===== src/rtl/dtcm_ctrl.sv =====
// dtcm_ctrl: data tightly-coupled memory controller.
// Bridges the LSU command/response handshake onto a single-port synchronous
// SRAM with one-cycle read latency. At most one response is outstanding; a
// response stalled by the LSU is parked in a hold register so the SRAM read
// port is free to change underneath it.

`timescale 1ns/1ps

`ifndef XLEN
`define XLEN 32
`endif
`ifndef DTCM_ADDR_WIDTH
`define DTCM_ADDR_WIDTH 16
`endif

module dtcm_ctrl (
    input  logic                          clk,
    input  logic                          rst_n,
    // LSU command channel
    input  logic                          dtcm_cmd_valid,
    output logic                          dtcm_cmd_ready,
    input  logic                          dtcm_cmd_read,
    input  logic [`DTCM_ADDR_WIDTH-1:0]   dtcm_cmd_addr,
    input  logic [`XLEN-1:0]              dtcm_cmd_wdata,
    input  logic [`XLEN/8-1:0]            dtcm_cmd_wmask,
    // LSU response channel
    output logic                          dtcm_rsp_valid,
    input  logic                          dtcm_rsp_ready,
    output logic [`XLEN-1:0]              dtcm_rsp_rdata,
    // SRAM port
    output logic                          ram_cs,
    output logic                          ram_we,
    output logic [`DTCM_ADDR_WIDTH-3:0]   ram_addr,
    output logic [`XLEN/8-1:0]            ram_wem,
    output logic [`XLEN-1:0]              ram_din,
    input  logic [`XLEN-1:0]              ram_dout
);

    // IDLE: nothing pending. RSP: first response cycle, data straight from
    // the SRAM. HOLD: response stalled, data from the hold register.
    typedef enum logic [1:0] {
        IDLE = 2'd0,
        RSP  = 2'd1,
        HOLD = 2'd2
    } state_t;

    state_t           state_reg, state_next;
    logic             read_reg, read_next;
    logic [`XLEN-1:0] hold_reg, hold_next;
    logic             accept;

    // Byte-offset bits of the address never reach the word-addressed SRAM.
    logic [1:0] unused_addr_lsb;
    assign unused_addr_lsb = dtcm_cmd_addr[1:0];

    // State, read flag and hold register; reset discards any pending response.
    always_ff @(posedge clk or negedge rst_n) begin
        if (!rst_n) begin
            state_reg <= IDLE;
            read_reg  <= 1'b0;
            hold_reg  <= '0;
        end else begin
            state_reg <= state_next;
            read_reg  <= read_next;
            hold_reg  <= hold_next;
        end
    end

    // Next-state, handshake and SRAM drive logic.
    always_comb begin
        state_next     = state_reg;
        read_next      = read_reg;
        hold_next      = hold_reg;
        dtcm_cmd_ready = 1'b0;
        dtcm_rsp_valid = 1'b0;
        dtcm_rsp_rdata = '0;
        accept         = 1'b0;
        ram_cs         = 1'b0;
        ram_we         = 1'b0;
        ram_addr       = '0;
        ram_wem        = '0;
        ram_din        = '0;

        case (state_reg)
            IDLE: begin
                dtcm_cmd_ready = 1'b1;
            end
            RSP: begin
                dtcm_rsp_valid = 1'b1;
                dtcm_cmd_ready = dtcm_rsp_ready;
                if (read_reg) begin
                    dtcm_rsp_rdata = ram_dout;
                end
                // ram_dout is only valid this one cycle, so a stalled read
                // must be captured now.
                if (!dtcm_rsp_ready) begin
                    state_next = HOLD;
                    if (read_reg) begin
                        hold_next = ram_dout;
                    end
                end else begin
                    state_next = IDLE;
                end
            end
            HOLD: begin
                dtcm_rsp_valid = 1'b1;
                dtcm_cmd_ready = dtcm_rsp_ready;
                if (read_reg) begin
                    dtcm_rsp_rdata = hold_reg;
                end
                if (dtcm_rsp_ready) begin
                    state_next = IDLE;
                end
            end
            default: begin
                state_next = IDLE;
            end
        endcase

        // Gating with rst_n keeps the SRAM quiet while reset is held even
        // though ready reads as 1 in IDLE.
        accept = dtcm_cmd_valid & dtcm_cmd_ready & rst_n;

        // A new command always lands in RSP next cycle, even when it
        // coincides with the handshake of the previous response.
        if (accept) begin
            state_next = RSP;
            read_next  = dtcm_cmd_read;
            ram_cs     = 1'b1;
            ram_we     = ~dtcm_cmd_read;
            ram_addr   = dtcm_cmd_addr[`DTCM_ADDR_WIDTH-1:2];
            ram_wem    = dtcm_cmd_wmask & {(`XLEN/8){~dtcm_cmd_read}};
            ram_din    = dtcm_cmd_wdata;
        end
    end

endmodule

===== config.mk =====
export PLATFORM = asap7
export DESIGN_NAME = dtcm_ctrl
export DESIGN_NICKNAME = d
export VERILOG_FILES = /design/src/rtl/dtcm_ctrl.sv
export SDC_FILE = /design/constraint.sdc
export NUM_CORES = 1
export LEC_CHECK = 0
export BUFFER_PORTS_ARGS = -buffer_cell BUFx2_ASAP7_75t_R
export CORE_MARGIN = 1
export CORE_UTILIZATION = 47
export CORNER = TC
export CTS_BUF_LIST = BUFx4_ASAP7_75t_R BUFx8_ASAP7_75t_R BUFx16f_ASAP7_75t_R
export DETAILED_ROUTE_END_ITERATION = 8
export GPL_ROUTABILITY_DRIVEN = 0
export PLACE_DENSITY = 0.82
export SETUP_SLACK_MARGIN = 10.0
export SYNTH_ARGS = -nofsm -noshare
export SYNTH_HDL_FRONTEND = slang
export SYNTH_SLANG_ARGS = --single-unit

===== constraint.sdc =====
# times in ps, capacitances in fF
create_clock -name clk -period 306 [get_ports clk]
set_clock_uncertainty 5 [all_clocks]
set_input_delay 61.2 -clock clk [delete_from_list [all_inputs] [get_ports clk]]
set_output_delay 61.2 -clock clk [all_outputs]
set_load 2 [all_outputs]

Word-level counts from Yosys, hierarchy flattened
Cells that the tools add are included.
{ "word_totals": {"regBits": 35, "inputBits": 89, "output_inout_bits": 86, "wordCells": 30} }
{ "op_classes": {"n_eq_ne": 4, "muxes": 14, "bitwise_logic": 5, "reduce_logical": 4} }
{ "ops": {"columns": ["cell", "count"], "rows": [
  ["$mux 32", 3],
  ["$pmux 32 s2", 1],
  ["$mux 14", 1],
  ["$mux 2", 3],
  ["$pmux 2 s3", 1],
  ["$and 4x4->4", 1],
  ["$mux 4", 1],
  ["$mux 1", 3],
  ["$ne 3x3->1 const B", 1],
  ["$reduce_and 3->1", 1],
  ["$and 1x1->1", 2],
  ["$eq 2x1->1 const B", 1],
  ["$eq 2x2->1 const B", 1],
  ["$logic_not 2->1", 1],
  ["$ne 2x2->1 const B", 1],
  ["$not 1->1", 2],
  ["$pmux 1 s2", 1],
  ["$reduce_and 2->1", 1],
  ["$reduce_or 2->1", 1]
]} }

Depth between registers and ports, before layout
{ "logic_depth": {"ltp_word": 7, "mapped_depth": 5, "ltp_nobuf": 3} }

Worst setup path before layout
No wires, ideal clock.
{ "synth_timing": {"path_kind": "reg-to-output", "startpoint": "reg state_reg[1]", "endpoint": "out dtcm_rsp_rdata[27]", "t_arrival_ps": 188.1, "setup_slack_ps": 51.7, "stages_incl_launch_ff": 5, "path_buffers": 2, "path_cell_list": "DFFASRHQNx1 > BUFx2 > BUFx2 > OR3x1 > AOI21x1"} }
{ "synth_between": {"elab_chain_cells": 2} }
{ "synth_lines": {"columns": ["element", "line_no", "source"], "rows": [
  ["from (decl)", "47", "state_t state_reg, state_next;"],
  ["from (signal assigned)", "63", "state_reg <= state_next;"],
  ["$eq 2x2->1 or $eq 2x1->1 (tied branches)", "84", "case (state_reg)"],
  ["$pmux 32 s2 (*)", "84", null],
  ["to (decl)", "29", "output logic [`XLEN-1:0] dtcm_rsp_rdata,"]
]} }
Every way passes the cells marked *; elsewhere a longest branch is shown, timed or not.

Worst setup path in the final report
{ "layout_timing": {"startpoint": "reg state_reg[1]", "endpoint": "out ram_cs"} }
{ "layout_between": {"elab_chain_cells": 6} }
{ "layout_lines": {"columns": ["element", "line_no", "source"], "rows": [
  ["$eq 2x2->1 or $eq 2x1->1 (tied branches)", "84", null],
  ["$reduce_or 2->1 (no source line)", null, null],
  ["$pmux 1 s2 (*)", "84", null],
  ["$and 1x1->1 (*) (2 in a row)", "122", "accept = dtcm_cmd_valid & dtcm_cmd_ready & rst_n;"],
  ["$mux 1 (*)", "126", "if (accept) begin"],
  ["to (decl)", "31", "output logic ram_cs,"]
]} }
Marks and branches as above.

==> results.sh <==
export IMPL_antenna_cells=0
export IMPL_ys_types=21
export IMPL_synthTopCellsByArea="DFFASRHQNx1 32%, AOI21x1 18%, OR3x1 13%"
export IMPL_root_buffer="BUFx4"
export IMPL_grt_pass1_wl_um=1810
export IMPL_critPathLaunchType="register"
export IMPL_outcome="complete, but fails checks"
export IMPL_synth_compound_area_frac=0.184
export IMPL_drt_m2_wl_um=354
export IMPL_finalCritPeriodShare=1.07
export IMPL_reg2reg_from="state_reg[0]$_DFFE_PN0P_"
export IMPL_cp_slowest_cell="DFFASRHQNx1"
export IMPL_crit_type="register to primary output"
export IMPL_crit_buf_inv=3
export IMPL_yosys_top_cells_count="65 x AOI21x1, 64 x OR3x1, 37 x AND3x1"
export IMPL_setup_tns_final_ps=-1169
export IMPL_track_usage=0.103
export IMPL_h_tree_depth=2
export IMPL_die_x_um=11.4
export IMPL_via_per_inst=6.67
export IMPL_syn_avg_cell_area_um2=0.124
export IMPL_clock_sinks=35
export IMPL_port_buffers=172
export IMPL_synthXorXnorAreaFrac=0.00386
export IMPL_synth_fa_ha_area_frac=0.00351
export IMPL_fp_row_count=34
export IMPL_clk_pin_slew_worst_paths_ps=20
export IMPL_cts_tree="done"
export IMPL_ys_seq_elements=35
export IMPL_synth_simple_gate_area_frac=0.343
export IMPL_fin_area_um2=58.2
export IMPL_drv_slew=0
export IMPL_holdCritPathClass="primary input to register"
export IMPL_power_frac_comb=0.407
export IMPL_multiInputGateArea_um2=22.3
export IMPL_peakVddDrop_v=0.00326
export IMPL_hold_violations=0
export IMPL_dr_pass1_iters=4
export IMPL_nets=616
export IMPL_core_area_um2=85.8
export IMPL_crit_path_max_incr_delay_ps=63
export IMPL_synth_cells=336
export IMPL_synth_seq_area_share=0.319
export IMPL_cp_end_kind="primary output"
export IMPL_synthesis_area_um2=41.6
export IMPL_p_switching_mw=0.187
export IMPL_largest_reg_flops=32
export IMPL_max_clock_freq_ghz=3.07
export IMPL_wl_m3_um=544
export IMPL_path_max_fanout=23
export IMPL_insertion_delay_ps=54
export IMPL_yosys_warnings=1
export IMPL_seq_power_share=0.439
export IMPL_final_antenna_net_count=0
export IMPL_maxCapViolations=0
export IMPL_p_clk_frac=0.154
export IMPL_total_power_mw=0.504
export IMPL_numCtsBuffers=5
export IMPL_io_pins=175
export IMPL_drt_iter0_drc=101
export IMPL_m4_length_um=169
export IMPL_post_route_min_period_ps=326
export IMPL_seq_area_um2=13.3
export IMPL_initial_core_util=0.485
export IMPL_grt_pass1_vias=3808
export IMPL_grt_start_max_net_pins=50
export IMPL_relSlewSlack=0.656
export IMPL_synthToLayoutAreaGrowth_pct=40.1
export IMPL_finalSetupViolCount=85
export IMPL_synth_comb_area_leader="simple AND/OR/NAND/NOR gates"
export IMPL_dpl_instance_area_um2=55.0
export IMPL_critical_path_top_delay_family="buffers and inverters"
export IMPL_fillers=488
export IMPL_switching_share=0.371
export IMPL_ys_async_sr_fraction=1.00
export IMPL_design_die_area_um2=130
export IMPL_cp_required_ps=240
export IMPL_setup_ws_ps=-19.9
export IMPL_synth_ff_type="DFFASRHQNx1"
export IMPL_drc=0
export IMPL_hpwl_um=863
export IMPL_hold_ws_ps=25.0
export IMPL_worstMarginPinSlew_ps=110
export IMPL_cp_arrival_ps=260
export IMPL_p_leak_nw=53.9
export IMPL_p_int_mw=0.317
export IMPL_rsz0062_at_grt="true"
export IMPL_vias=3976
export IMPL_drive_gt1_frac=0.422
export IMPL_yosysTopAreaCellShare=0.319
export IMPL_violations="negative setup slack"
export IMPL_power_density_nw_per_um2=8650
export IMPL_cts_max_path_buffers=2
export IMPL_cp_startpoint="state_reg[1]$_DFFE_PN0P_"
export IMPL_grt_ovfl_total=0
export IMPL_routed_wl_um=1140
export IMPL_hp_start="dtcm_cmd_read"
export IMPL_fp_dieH_um=11.4
export IMPL_synth_most_common_cell="AOI21x1"
export IMPL_yosysTopAreaCell="DFFASRHQNx1"
export IMPL_routedWlPerCell_um=1.92
export IMPL_crit_chain="BUFx6f > MAJx3 > BUFx12f > AND2x2 > BUFx3"
## layout by cell type (no fill, tap or decap), drive strengths merged, types with 8 or more instances in the layout
master / count
AND3: 47
AOI21: 65
DFFASRHQN: 35
BUF: 197
AND4: 32
AND2: 8
OR3: 64
TIEHI: 35
INV: 40
## kinds of logic after synthesis
logic type	after synthesis
fa+ha+maj	1
compound gates	66
xor+xnor	1
buf+inv	79
other cells	1
flops	35
simple gates	153
## stage by stage
step                utilization  cells  setup WS [ps]
floorplan                     -    370           51.7
global placement          0.641    587           25.6
detailed placement        0.641    587           25.8
CTS                       0.676    596          -16.9
global route              0.679    596          -26.9
finish                    0.679    596          -19.9
## power groups by stage
stage,Sequential (mW),Combinational (mW),Clock [mW]
4_1_cts,0.221,0.203,0.0780
3_3_place_gp,0.224,0.188,0
6_report,0.221,0.205,0.0774
2_1_floorplan,0.221,0.145,0
5_1_grt,0.224,0.214,0.0826
3_5_place_dp,0.225,0.191,0
## worst register-to-register path, delay by kind of cell (launching register included)
kind / cells / stage delay (ps)
flip-flops: 1 / 76
AND/OR/NAND/NOR: 1 / 46
AO/OA/AOI/OAI: 1 / 27
buffers and inverters: 2 / 85
## what timing repair did
| item | CTS | global route |
|---|---|---|
| gates resized for setup | 86 | 12 |
| setup buffers | 1 | 0 |
| endpoints found under the setup margin | 86 | 86 |
| cloned | 0 | 0 |
| pin swaps | 2 | 1 |
| endpoints found under the hold margin | 0 | 0 |
| hold buffers | 0 | 0 |
## path summary, 6_finish.rpt
| path | endpoint | slack, ps | cells past startpoint |
|---|---|---|---|
| worst max register to register | hold_reg[16]$_DFFE_PN0P_ | 48 | 4 |
| worst min-delay path | read_reg$_DFFE_PN0P_ | 25 | 2 |
| max in group asynchronous | state_reg[1]$_DFFE_PN0P_ | 234 | 2 |
| min in group asynchronous | hold_reg[31]$_DFFE_PN0P_ | 29 | 2 |
| worst min register to register | hold_reg[10]$_DFFE_PN0P_ | 51 | 1 |
| worst max-delay path | ram_cs | -20 | 5 |
## area by class of cell
cell class	count	share of cell area
Timing Repair Buffer	192	0.288
Multi-Input combinational cell	221	0.384
Tap cell	68	0.0341
Clock inverter	3	0.00300
Tie cell	35	0.0263
Clock buffer	5	0.00876
Sequential cell	35	0.228
Inverter	37	0.0288
## metal layers
layer,track usage,share of wire,up-vias
M1,-,-,1518
M2,0.205,0.31,2006
M3,0.202,0.48,359
M4,0.0577,0.15,93
M5,0.0442,0.067,0
M6,0,0,0
M7,0,0,-
Note: power is estimated with default switching activity, not from simulation.
